### src/rtl/grid_scan_tx_if.sv
// Column/row drive bundle between the grid source, grid_scan_tx and the LED matrix.
// The master modport drives the grid and the scan enable; the slave modport drives the LED lines.
interface grid_scan_tx_if;
    logic [15:0] grid;
    logic        en;
    logic        ser_clk;
    logic        ser_data;
    logic        ser_latch;
    logic [1:0]  row_en;
    logic        busy;
    logic        frame_done;

    modport master (
        output grid,
        output en,
        input  ser_clk,
        input  ser_data,
        input  ser_latch,
        input  row_en,
        input  busy,
        input  frame_done
    );

    modport slave (
        input  grid,
        input  en,
        output ser_clk,
        output ser_data,
        output ser_latch,
        output row_en,
        output busy,
        output frame_done
    );
endinterface

### src/rtl/grid_scan_tx.sv
// Two-row scanner for the 2x8 play field. Each row is shifted out serially, latched, then lit for DWELL cycles.
// Define GRID_SCAN_ACTIVE_LOW_EN for a common-anode matrix: this inverts row_en and the shifted cell bits.
module grid_scan_tx #(
    parameter int unsigned CLK_DIV = 2,
    parameter int unsigned DWELL   = 16
) (
    input  logic          clk,
    input  logic          reset,
    grid_scan_tx_if.slave bus
);

    localparam int unsigned CW = $clog2(CLK_DIV + 1);
    localparam int unsigned DW = $clog2(DWELL + 1);
    localparam logic [CW-1:0] CNT_LAST = CW'(CLK_DIV - 1);
    localparam logic [DW-1:0] DW_LAST  = DW'(DWELL - 1);

`ifdef GRID_SCAN_ACTIVE_LOW_EN
    localparam logic [1:0] ROW_BLANK = 2'b11;
    localparam logic [1:0] ROW0_ON   = 2'b10;
    localparam logic [1:0] ROW1_ON   = 2'b01;
    localparam logic       DATA_INV  = 1'b1;
`else
    localparam logic [1:0] ROW_BLANK = 2'b00;
    localparam logic [1:0] ROW0_ON   = 2'b01;
    localparam logic [1:0] ROW1_ON   = 2'b10;
    localparam logic       DATA_INV  = 1'b0;
`endif

    typedef enum logic [2:0] {
        S_IDLE,
        S_LOAD,
        S_SHIFT,
        S_LATCH,
        S_DWELL
    } state_t;

    state_t        state_q, state_d;
    logic [CW-1:0] cnt_q, cnt_d;
    logic          half_q, half_d;
    logic [2:0]    bit_q, bit_d;
    logic [DW-1:0] dcnt_q, dcnt_d;
    logic          row_q, row_d;
    logic [15:0]   snap_q, snap_d;
    logic [7:0]    sh_q, sh_d;

    always_ff @(posedge clk) begin
        if (reset) begin
            state_q <= S_IDLE;
            cnt_q   <= '0;
            half_q  <= 1'b0;
            bit_q   <= '0;
            dcnt_q  <= '0;
            row_q   <= 1'b0;
            snap_q  <= '0;
            sh_q    <= '0;
        end else begin
            state_q <= state_d;
            cnt_q   <= cnt_d;
            half_q  <= half_d;
            bit_q   <= bit_d;
            dcnt_q  <= dcnt_d;
            row_q   <= row_d;
            snap_q  <= snap_d;
            sh_q    <= sh_d;
        end
    end

    always_comb begin
        state_d = state_q;
        cnt_d   = cnt_q;
        half_d  = half_q;
        bit_d   = bit_q;
        dcnt_d  = dcnt_q;
        row_d   = row_q;
        snap_d  = snap_q;
        sh_d    = sh_q;

        unique case (state_q)
            S_IDLE: begin
                cnt_d  = '0;
                half_d = 1'b0;
                bit_d  = '0;
                dcnt_d = '0;
                row_d  = 1'b0;
                if (bus.en) begin
                    state_d = S_LOAD;
                end
            end

            S_LOAD: begin
                // Row 0 reads the live grid on the same edge the snapshot is taken, so both rows share one frame image.
                if (!row_q) begin
                    snap_d = bus.grid;
                    sh_d   = bus.grid[7:0];
                end else begin
                    sh_d   = snap_q[15:8];
                end
                cnt_d   = '0;
                half_d  = 1'b0;
                bit_d   = '0;
                state_d = S_SHIFT;
            end

            S_SHIFT: begin
                if (cnt_q == CNT_LAST) begin
                    cnt_d = '0;
                    if (!half_q) begin
                        half_d = 1'b1;
                    end else begin
                        half_d = 1'b0;
                        sh_d   = {sh_q[6:0], 1'b0};
                        if (bit_q == 3'd7) begin
                            bit_d   = '0;
                            state_d = S_LATCH;
                        end else begin
                            bit_d = bit_q + 3'd1;
                        end
                    end
                end else begin
                    cnt_d = cnt_q + CW'(1);
                end
            end

            S_LATCH: begin
                if (cnt_q == CNT_LAST) begin
                    cnt_d   = '0;
                    dcnt_d  = '0;
                    state_d = S_DWELL;
                end else begin
                    cnt_d = cnt_q + CW'(1);
                end
            end

            S_DWELL: begin
                if (dcnt_q == DW_LAST) begin
                    dcnt_d = '0;
                    if (!row_q) begin
                        row_d   = 1'b1;
                        state_d = S_LOAD;
                    end else begin
                        row_d   = 1'b0;
                        state_d = bus.en ? S_LOAD : S_IDLE;
                    end
                end else begin
                    dcnt_d = dcnt_q + DW'(1);
                end
            end

            default: begin
                state_d = S_IDLE;
            end
        endcase
    end

    always_comb begin
        bus.ser_clk    = 1'b0;
        bus.ser_data   = 1'b0;
        bus.ser_latch  = 1'b0;
        bus.row_en     = ROW_BLANK;
        bus.busy       = (state_q != S_IDLE);
        bus.frame_done = 1'b0;

        unique case (state_q)
            S_SHIFT: begin
                bus.ser_clk  = half_q;
                bus.ser_data = sh_q[7] ^ DATA_INV;
            end
            S_LATCH: begin
                bus.ser_latch = 1'b1;
            end
            S_DWELL: begin
                bus.row_en     = row_q ? ROW1_ON : ROW0_ON;
                bus.frame_done = row_q && (dcnt_q == DW_LAST);
            end
            default: begin
            end
        endcase
    end

endmodule

### src/flat_wrapper.sv
// flat-port wrapper written by rule: the top's interface ports become plain ports
module grid_scan_tx_flat 
#(
    parameter int unsigned CLK_DIV = 2,
    parameter int unsigned DWELL   = 16
)
  (clk, reset, bus_grid, bus_en, bus_ser_clk, bus_ser_data, bus_ser_latch, bus_row_en, bus_busy, bus_frame_done);
  grid_scan_tx_if bus_i ();
  input  logic clk;
  input  logic reset;
  input wire logic [$bits(bus_i.grid)-1:0] bus_grid;
  input wire logic [$bits(bus_i.en)-1:0] bus_en;
  output wire logic [$bits(bus_i.ser_clk)-1:0] bus_ser_clk;
  output wire logic [$bits(bus_i.ser_data)-1:0] bus_ser_data;
  output wire logic [$bits(bus_i.ser_latch)-1:0] bus_ser_latch;
  output wire logic [$bits(bus_i.row_en)-1:0] bus_row_en;
  output wire logic [$bits(bus_i.busy)-1:0] bus_busy;
  output wire logic [$bits(bus_i.frame_done)-1:0] bus_frame_done;
  assign bus_i.grid = bus_grid;
  assign bus_i.en = bus_en;
  assign bus_ser_clk = bus_i.ser_clk;
  assign bus_ser_data = bus_i.ser_data;
  assign bus_ser_latch = bus_i.ser_latch;
  assign bus_row_en = bus_i.row_en;
  assign bus_busy = bus_i.busy;
  assign bus_frame_done = bus_i.frame_done;
  grid_scan_tx #(.CLK_DIV(CLK_DIV), .DWELL(DWELL)) u_core (.clk(clk), .reset(reset), .bus(bus_i));
endmodule
### config.mk
export PLATFORM = ihp-sg13g2
export DESIGN_NAME = grid_scan_tx_flat
export DESIGN_NICKNAME = d
export VERILOG_FILES = /design/src/rtl/grid_scan_tx_if.sv /design/src/rtl/grid_scan_tx.sv /design/src/flat_wrapper.sv
export SDC_FILE = /design/constraint.sdc
export NUM_CORES = 1
export LEC_CHECK = 0
export BUFFER_PORTS_ARGS = -buffer_cell sg13g2_buf_2
export CORE_UTILIZATION = 57
export DETAILED_ROUTE_END_ITERATION = 10
export PLACE_DENSITY = 0.79
export SLEW_MARGIN = 20
export SYNTH_ARGS = -nofsm -noshare
export SYNTH_HDL_FRONTEND = slang
export SYNTH_SLANG_ARGS = --single-unit
### constraint.sdc
create_clock -name clk -period 1.2 [get_ports clk]
set_clock_uncertainty 0.05 [all_clocks]
set_input_delay 0.06 -clock clk [delete_from_list [all_inputs] [get_ports clk]]
set_output_delay 0.06 -clock clk [all_outputs]
set_load 0.1 [all_outputs]
==> flow_summary_export.csv, run 1 <==
group,metric,value,unit
floorplan,taps,0,
placed_design,gp_congestion,0.4808,
min_path,hp-class,"primary input to flop",
timing,fmax,0.8781,GHz
routing,vias,1526,
timing,finalHoldViolCount,0,
grt,grt_max_degree,9,
logic_synthesis,ys_seq_area_share,46.45,%
grt,grt_pass1_wl,8.805,mm
clock_tree,clk_pin_slew,0.04,ns
grt,grt_pass1_vias,1528,
power_and_ir_drop,peakVddDrop,4.032,mV
worst_setup_path,critPathArrivalTime,1.03,ns
run_status,status,"finished, final reports clean",
logic_synthesis,synth.ff_latch_count,31,
logic_synthesis,post-synth-top-count-cell,"dfrbpq_1",
clock_tree,h-tree-depth,3,
logic_synthesis,synthFlopType,"dfrbpq_1",
worst_setup_path,cp_max_fo,3,
floorplan,start_util,60.41,%
logic_synthesis,synth_top_area_cell,"dfrbpq_1",
grt,gr-usage-all-layers,6.511,%
layout,drive_above_1_share,18.34,%
logic_synthesis,synthTopCellsByArea,"dfrbpq_1 (46%), mux2_1 (9.4%), nor2_1 (4.0%)",
placed_design,place_ws,0.08723,ns
routing,remaining_drc_errors,0,
timing,post-route-period-util,94.90,%
timing,finalSetupViolCount,0,
clock_tree,cts_max_path_buffers,2,
routing,drt_first_pass_iters,4,
clock_tree,cts_tree,"built",
layout,fin_util,75.80,%
placed_design,dp_hpwl,4.095,mm
clock_tree,clockRootBuffer,"buf_4",
logic_synthesis,syn_inst,202,
worst_setup_path,start_kind,"flop",
floorplan,die_h,110.7,µm
timing,rsz0062_at_grt,"yes",
logic_synthesis,netlist_top_cells_count,"dfrbpq_1 (31), nor2_1 (18), mux2_1 (17)",
flow_run,cap_violations,0,
logic_synthesis,synth_area_per_cell,16.19,µm²
timing,max_slew_margin,91.33,%
timing,slew_violations,0,
floorplan,fp-row-count,19,
worst_setup_path,cpPeakStageDelay,0.19,ns
worst_setup_path,cp_slowest_cell,"dfrbpq_2",
timing,fin_setup_tns,0,ns
worst_setup_path,crit_required,1.09,ns
floorplan,dieArea,12260,µm²
power_and_ir_drop,cellLeakagePower,103.8,nW
timing,drv_fanout,0,
placed_design,port_buffers,25,
floorplan,die-width,110.7,µm
floorplan,core_area,5412,µm²
routing,post_drt_wl_per_cell,19.45,µm
routing,drtAntennaViolNets,0,
routing,drt-initial-drc-count,136,
layout,syn2layout_area_growth,25.47,%
timing,holdWs,0.04820,ns
power_and_ir_drop,powerDensity,546.5,nW/µm²
floorplan,ios,26,
worst_setup_path,cp-end-kind,"output pin",
logic_synthesis,yosys_warnings,1,
timing,worst_pin_slew,0.2175,ns
grt,grt.overflow.total,0,
logic_synthesis,yosys.area.top_type_share,46.45,%
worst_setup_path,worstPathCellList,"and3_2 > nand3_1 > nor3_2 > buf_16",
clock_tree,cts_buffers,9,
logic_synthesis,ys_types,31,
timing,setup_slack,0.06117,ns
layout,fin_cells,289,
routing,via_per_inst,5.280,
grt,antenna_found_initial,0,
layout,n_antenna_cell,0,
placed_design,dp.cells,260,
layout,nNetsFinal,309,
clock_tree,cts_sinks,31,
clock_tree,insertion_delay,0.22,ns
timing,min_period,1.139,ns
logic_synthesis,syn_area,3270,µm²
routing,wl,5.621,mm
worst_setup_path,criticalPathCategory,"flop to output pin",
==> area by class of cell <==
type | instances | area, µm²
Multi-Input combinational cell | 144 | 1548
Sequential cell | 31 | 1528
Fill cell | 247 | 1310
Timing Repair Buffer | 62 | 606.0
Tie cell | 31 | 225.0
Clock buffer | 9 | 130.6
Inverter | 11 | 59.88
Clock inverter | 1 | 5.443
==> metal layers <==
| layer | global-route usage, % | wire, µm | part of all wire [%] | vias to the layer above |
|---|---|---|---|---|
| Metal4 | 0 | 105 | 1.9 | 0 |
| Metal2 | 16.96 | 3097 | 55 | 638 |
| Metal5 | 0 | 0 | 0 | - |
| Metal3 | 9.977 | 2419 | 43 | 28 |
| Metal1 | - | - | - | 860 |
==> stage by stage <==
step                cell area (µm²)  total power, W
floorplan                      3498        0.001687
global placement               3769        0.001731
detailed placement             3769        0.001735
CTS                            3946        0.002252
global route                   4102        0.002336
finish                         4102        0.002242
==> report_power, final <==
| group | total, W | switching (W) | internal [W] |
|---|---|---|---|
| clock network | 0.000513 | 0.000237 | 0.000276 |
| registers | 0.00147 | 0.0000191 | 0.00145 |
| logic | 0.000256 | 0.000139 | 0.000117 |
==> critical path, delay by kind of cell, from the launching register on <==
family                 cells  cell delay [ns]
and+or+nand+nor            3             0.48
buffers and inverters      1             0.13
DFF                        1             0.19
==> repair_timing <==
| item | 4_1_cts | 5_1_grt |
|---|---|---|
| resized for setup | 5 | 9 |
| hold buffers | 1 | 0 |
| pin swaps | 1 | 4 |
| hold endpoints to repair | 3 | 0 |
| setup buffers | 1 | 17 |
| setup endpoints to repair | 5 | 7 |
==> worst paths after layout <==
kind	startpoint	end	slack, ns	cells past startpoint
worst max-delay path	u_core.dcnt_q[0]	bus_frame_done	0.06	4
worst min-delay path	bus_grid[13]	u_core.snap_q[13]	0.05	3
worst max register to register	u_core.dcnt_q[0]	u_core.dcnt_q[4]	0.07	10
worst min register to register	u_core.dcnt_q[3]	u_core.dcnt_q[3]	0.25	2
==> state kept, by name, summed over array words and instances, names as in the netlist <==
signal,cells
u_core.bit_q,3
u_core.cnt_q,2
u_core.dcnt_q,5
u_core.half_q,1
u_core.row_q,1
u_core.sh_q,8
u_core.snap_q,8
u_core.state_q,3
==> kinds of logic (layout without fill, tap and decap cells) <==
kind of cell / Yosys count / in the layout / synth area share [%]
and+or+nand+nor: 95 / 95 / 26.30
DFF: 31 / 31 / 46.45
AOI/OAI and AO/OA: 29 / 29 / 9.598
buffers and inverters: 26 / 83 / 6.659
muxes: 17 / 17 / 9.434
xor gates and xnor gates: 3 / 3 / 1.332
other: 1 / 31 / 0.2220
==> layout by cell type, fill, tap and decap left out, types with 5 or more instances in the layout <==
cell      instances
nand2_1           9
mux2_1           17
inv_1            12
and2_1           14
nor3_1            7
buf_2            24
nand2b_1          5
dfrbpq_1         26
nor2b_1          12
tiehi            31
dfrbpq_2          5
nand3_1          11
nor2_1           15
buf_4             9
a21oi_1          14
a221oi_1          8
buf_1            32
(Power assumes the default switching activity.)
==> run 2, diff against run 1 <==
Settings changed: PLACE_DENSITY 0.79 to 0.81.
==> flow_summary_export.csv, run 2 (same netlist as run 1, synthesis figures left out) <==
group,metric,value,unit
grt,grt.overflow.total,0,
grt,grt_pass1_vias,1531,
timing,holdWs,0.05306,ns
power_and_ir_drop,p_sw_share,18.07,%
routing,vias,1528,
worst_setup_path,cp_max_fo,3,
timing,finalHoldViolCount,0,
timing,fin_setup_tns,0,ns
timing,finalSetupViolCount,0,
worst_setup_path,criticalPathCategory,"flop to output pin",
routing,drtAntennaViolNets,0,
worst_setup_path,cp-end-kind,"output pin",
grt,gr-usage-all-layers,6.739,%
layout,nNetsFinal,299,
layout,final_cell_mix,"tiehi (31), dfrbpq_1 (27), buf_2 (25)",
worst_setup_path,worstRegToRegCells,6,
power_and_ir_drop,cellLeakagePower,107.6,nW
grt,antenna_found_initial,0,
floorplan,die-width,110.7,µm
placed_design,dp_hpwl,4.400,mm
placed_design,gp_congestion,0.4658,
clock_tree,cts_tree,"built",
power_and_ir_drop,clock_power_share,23.1,%
routing,post_drt_wl_per_cell,20.72,µm
timing,max_slew_margin,90.34,%
power_and_ir_drop,comb_power_share,11.6,%
floorplan,dieArea,12260,µm²
clock_tree,clockRootBuffer,"buf_4",
timing,post-route-period-util,97.09,%
timing,worst_pin_slew,0.2423,ns
power_and_ir_drop,peakVddDrop,7.170,mV
grt,grt_max_degree,9,
placed_design,port_buffers,25,
worst_setup_path,crit_start,"u_core.dcnt_q[2]",
clock_tree,cts_buffers,9,
grt,top_usage_layer,"Metal2",
min_path,min-delay-start,"bus_grid[13]",
clock_tree,ctsHoldBuffers,0,
flow_run,cap_violations,0,
clock_tree,insertion_delay,0.22,ns
routing,via_per_inst,5.477,
routing,drt-initial-drc-count,112,
clock_tree,cts_sinks,31,
grt,grt_pass1_wl,9.100,mm
layout,fin_cells,279,
placed_design,dp.cells,262,
floorplan,die_h,110.7,µm
floorplan,core_area,5412,µm²
layout,fillers,254,
min_path,hp-class,"primary input to flop",
worst_setup_path,crit_required,1.09,ns
grt,gr-usage-metal4,0,%
run_status,status,"finished, final reports clean",
worst_setup_path,critPathArrivalTime,1.06,ns
routing,remaining_drc_errors,0,
worst_setup_path,reg2reg_slack,0.06,ns
floorplan,taps,0,
floorplan,ios,26,
power_and_ir_drop,p_int,0.001848,W
timing,drv_fanout,0,
timing,slew_violations,0,
power_and_ir_drop,switchingPower,0.0004078,W
floorplan,start_util,60.41,%
min_path,min_path_cells,3,
clock_tree,cts_max_path_buffers,2,
layout,drive_above_1_share,19.00,%
power_and_ir_drop,seqPwrFrac,65.3,%
floorplan,fp-row-count,19,
timing,fmax,0.8583,GHz
grt,use_metal2,18.14,%
power_and_ir_drop,powerDensity,560.4,nW/µm²
clock_tree,clk_pin_slew,0.04,ns
layout,final_common_cell,"tiehi",
min_path,worstHoldEndpoint,"u_core.snap_q[13]",
layout,syn2layout_area_growth,23.14,%
grt,grt_use_metal3,9.888,%
worst_setup_path,timing.rr.start,"u_core.dcnt_q[2]",
layout,n_antenna_cell,0,
timing,min_period,1.165,ns
clock_tree,h-tree-depth,3,
routing,drt_first_pass_iters,4,
worst_setup_path,start_kind,"flop",
layout,reg.largest.list,"u_core.sh_q (8), u_core.snap_q (8), u_core.dcnt_q (5)",
worst_setup_path,r2r-end,"u_core.state_q[0]",
routing,wl,5.782,mm
[run 2: critical path: stages (launching register included)]
cell	delay [ns]
dfrbpq_1	0.20
and3_1	0.15
nand3_1	0.18
nor3_2	0.18
buf_16	0.13
[run 2: worst max path at each step]
stage	endpoint	slack [ns]	cells after the start
after global placement	u_core.dcnt_q[1]	0.13	5
after global routing	bus_frame_done	-0.02	4
after CTS	bus_ser_clk	0.009	5
after floorplan	bus_frame_done	0.03	4
final	bus_frame_done	0.03	4
after detailed placement	u_core.snap_q[12]	0.11	5
[run 2: power groups by stage]
stage               Sequential (W)  Combinational (W)  Clock [W]
CTS                        0.00147           0.000256   0.000527
global placement           0.00149           0.000247          0
finish                     0.00147           0.000262   0.000520
global route               0.00148           0.000286   0.000577
detailed placement         0.00149           0.000253          0
floorplan                  0.00148           0.000209          0
[run 2: metrics by stage]
step	setup WS [ns]	cell area (µm²)	utilization (%)	power (W)
after floorplan	0.03375	3498	-	0.001687
after global placement	0.1342	3783	69.90	0.001734
after detailed placement	0.1056	3783	69.90	0.001742
after CTS	0.008592	3961	73.18	0.002256
after global routing	-0.02336	4026	74.39	0.002341
final	0.03491	4026	74.39	0.002256
[run 2: metal layers]
layer   vias to the layer above  wire [µm]
Metal1                      841          -
Metal2                      649       3195
Metal3                       38       2385
Metal4                        0        202
Metal5                        -          0
[run 2: repair_timing]
item / CTS / global route
endpoints found under the hold margin: 0 / 0
endpoints found under the setup margin: 3 / 9
pin swaps: 1 / 4
gates resized for setup: 6 / 8
setup buffers: 1 / 6
[run 2: cell type report]
type / instances / area [µm²] / area share, %
inverters: 11 / 59.88 / 1.487
clock buffers: 9 / 130.6 / 3.245
multi-input cells: 144 / 1553 / 38.58
tie cells: 31 / 225.0 / 5.588
repair buffers: 52 / 526.2 / 13.07
clock inverters: 1 / 5.443 / 0.1352
flip-flops and latches: 31 / 1526 / 37.90
==> run 3, diff against run 2 <==
Settings changed: GPL_TIMING_DRIVEN set to 0.
==> flow_summary_export.csv, run 3 (same netlist as run 1, synthesis figures left out) <==
group,metric,value,unit
placed_design,dp.cells,267,
floorplan,die_h,110.7,µm
layout,reg.largest.list,"u_core.sh_q (8), u_core.snap_q (8), u_core.dcnt_q (5)",
clock_tree,h-tree-depth,3,
worst_setup_path,cp_max_fo,8,
layout,n_antenna_cell,0,
min_path,worstHoldEndpoint,"u_core.half_q",
clock_tree,cts_tree,"built",
placed_design,place_area,3796,µm²
floorplan,fp-row-count,19,
clock_tree,cts_buffers,9,
timing,max_slew_margin,91.42,%
routing,remaining_drc_errors,0,
routing,drt-initial-drc-count,157,
worst_setup_path,timing.rr.start,"u_core.state_q[1]",
timing,fmax,0.8815,GHz
grt,grt_pass1_vias,1650,
worst_setup_path,crit_required,1.25,ns
power_and_ir_drop,cellLeakagePower,104.9,nW
layout,fin_util,76.87,%
floorplan,die-width,110.7,µm
placed_design,dp_hpwl,4.617,mm
layout,register_area,1524,µm²
worst_setup_path,cp-end-kind,"flop",
layout,nNetsFinal,302,
clock_tree,insertion_delay,0.22,ns
floorplan,core_area,5412,µm²
power_and_ir_drop,peakVddDrop,3.556,mV
layout,final_common_cell,"tiehi",
worst_setup_path,worstRegToRegCells,6,
floorplan,dieArea,12260,µm²
timing,finalSetupViolCount,0,
floorplan,start_util,60.41,%
routing,via_per_inst,5.543,
grt,grt_pass1_wl,9.662,mm
routing,drtAntennaViolNets,0,
layout,stdcell_area,4160,µm²
timing,finalHoldViolCount,0,
routing,vias,1563,
layout,drive_above_1_share,21.99,%
grt,gr-usage-all-layers,7.219,%
clock_tree,cts_max_path_buffers,2,
worst_setup_path,r2r-end,"u_core.sh_q[7]",
floorplan,ios,26,
timing,min_period,1.134,ns
routing,drt_first_pass_iters,4,
timing,post-route-period-util,94.54,%
min_path,hp-class,"primary input to flop",
min_path,min-delay-start,"reset",
routing,wl,6.011,mm
worst_setup_path,start_kind,"flop",
clock_tree,cts_sinks,31,
worst_setup_path,criticalPathCategory,"flop to flop",
min_path,min_path_cells,3,
grt,grt_max_degree,9,
run_status,status,"finished, final reports clean",
power_and_ir_drop,powerDensity,552.2,nW/µm²
clock_tree,clockRootBuffer,"buf_4",
placed_design,gp_congestion,0.4636,
worst_setup_path,critPathArrivalTime,1.18,ns
layout,multiInputGateArea,1551,µm²
layout,fillers,240,
layout,final_cell_mix,"tiehi (31), dfrbpq_1 (28), buf_2 (23)",
routing,post_drt_wl_per_cell,21.32,µm
floorplan,taps,0,
placed_design,port_buffers,24,
worst_setup_path,reg2reg_slack,0.07,ns
timing,drv_fanout,0,
layout,syn2layout_area_growth,27.25,%
timing,worst_pin_slew,0.2151,ns
grt,antenna_found_initial,0,
layout,fin_cells,282,
timing,slew_violations,0,
flow_run,cap_violations,0,
clock_tree,clk_pin_slew,0.04,ns
grt,grt.overflow.total,0,
run 3: power breakdown:
part	internal [W]	total [W]	switching [W]
clock network	0.000276	0.000516	0.000240
registers	0.00145	0.00147	0.0000147
logic	0.000154	0.000311	0.000157
run 3: metal layers:
metal	vias up	routed length (µm)	track usage [%]
Metal5	-	0	0
Metal4	0	250	0.1570
Metal3	47	2502	10.83
Metal2	663	3258	18.96
Metal1	853	-	-
run 3: through the flow:
| stage | setup WS [ns] | setup TNS (ns) | total power (W) | hold slack [ns] |
|---|---|---|---|---|
| after detailed placement | -0.09777 | -0.5446 | 0.001760 | 0.2215 |
| after floorplan | 0.03375 | 0 | 0.001687 | 0.2059 |
| after global routing | -0.0009068 | -0.0009068 | 0.002378 | 0.01681 |
| after CTS | -0.008333 | -0.008333 | 0.002282 | 0.01432 |
| after global placement | 0.1046 | 0 | 0.001747 | 0.2198 |
| final | 0.06554 | 0 | 0.002297 | 0.02268 |
run 3: cell type report:
type                            instances  share of cell area [%]
Sequential cell                        31                   36.63
Clock buffer                            9                   3.140
Buffer                                 15                   4.579
Inverter                               11                   1.439
Clock inverter                          1                  0.1308
Multi-Input combinational cell        144                   37.29
Tie cell                               31                   5.408
Timing Repair Buffer                   40                   11.38
run 3: worst max-delay path, stage by stage (launching register included):
cell      delay, ns
dfrbpq_2       0.20
nor2b_2        0.13
buf_8          0.09
buf_4          0.11
nand2_2        0.11
a221oi_1       0.20
mux2_1         0.14
run 3: worst max-delay path by stage:
| stage | start | endpoint | slack (ns) | cells past startpoint |
|---|---|---|---|---|
| 4_1_cts | u_core.state_q[1] | bus_row_en[1] | -0.008 | 6 |
| 3_3_place_gp | u_core.state_q[1] | bus_row_en[0] | 0.10 | 6 |
| 5_1_grt | u_core.state_q[1] | u_core.sh_q[4] | -0.0009 | 7 |
| 6_report | u_core.state_q[1] | u_core.sh_q[7] | 0.07 | 6 |
| 3_5_place_dp | u_core.state_q[0] | u_core.sh_q[7] | -0.1 | 7 |
| 2_1_floorplan | u_core.state_q[1] | bus_frame_done | 0.03 | 4 |
run 3: what timing repair did:
action / 4_1_cts / 5_1_grt
gates resized for setup: 22 / 14
endpoints found under the setup margin: 16 / 15
setup buffers: 3 / 2
hold buffers: 0 / 0
pin swaps: 4 / 2
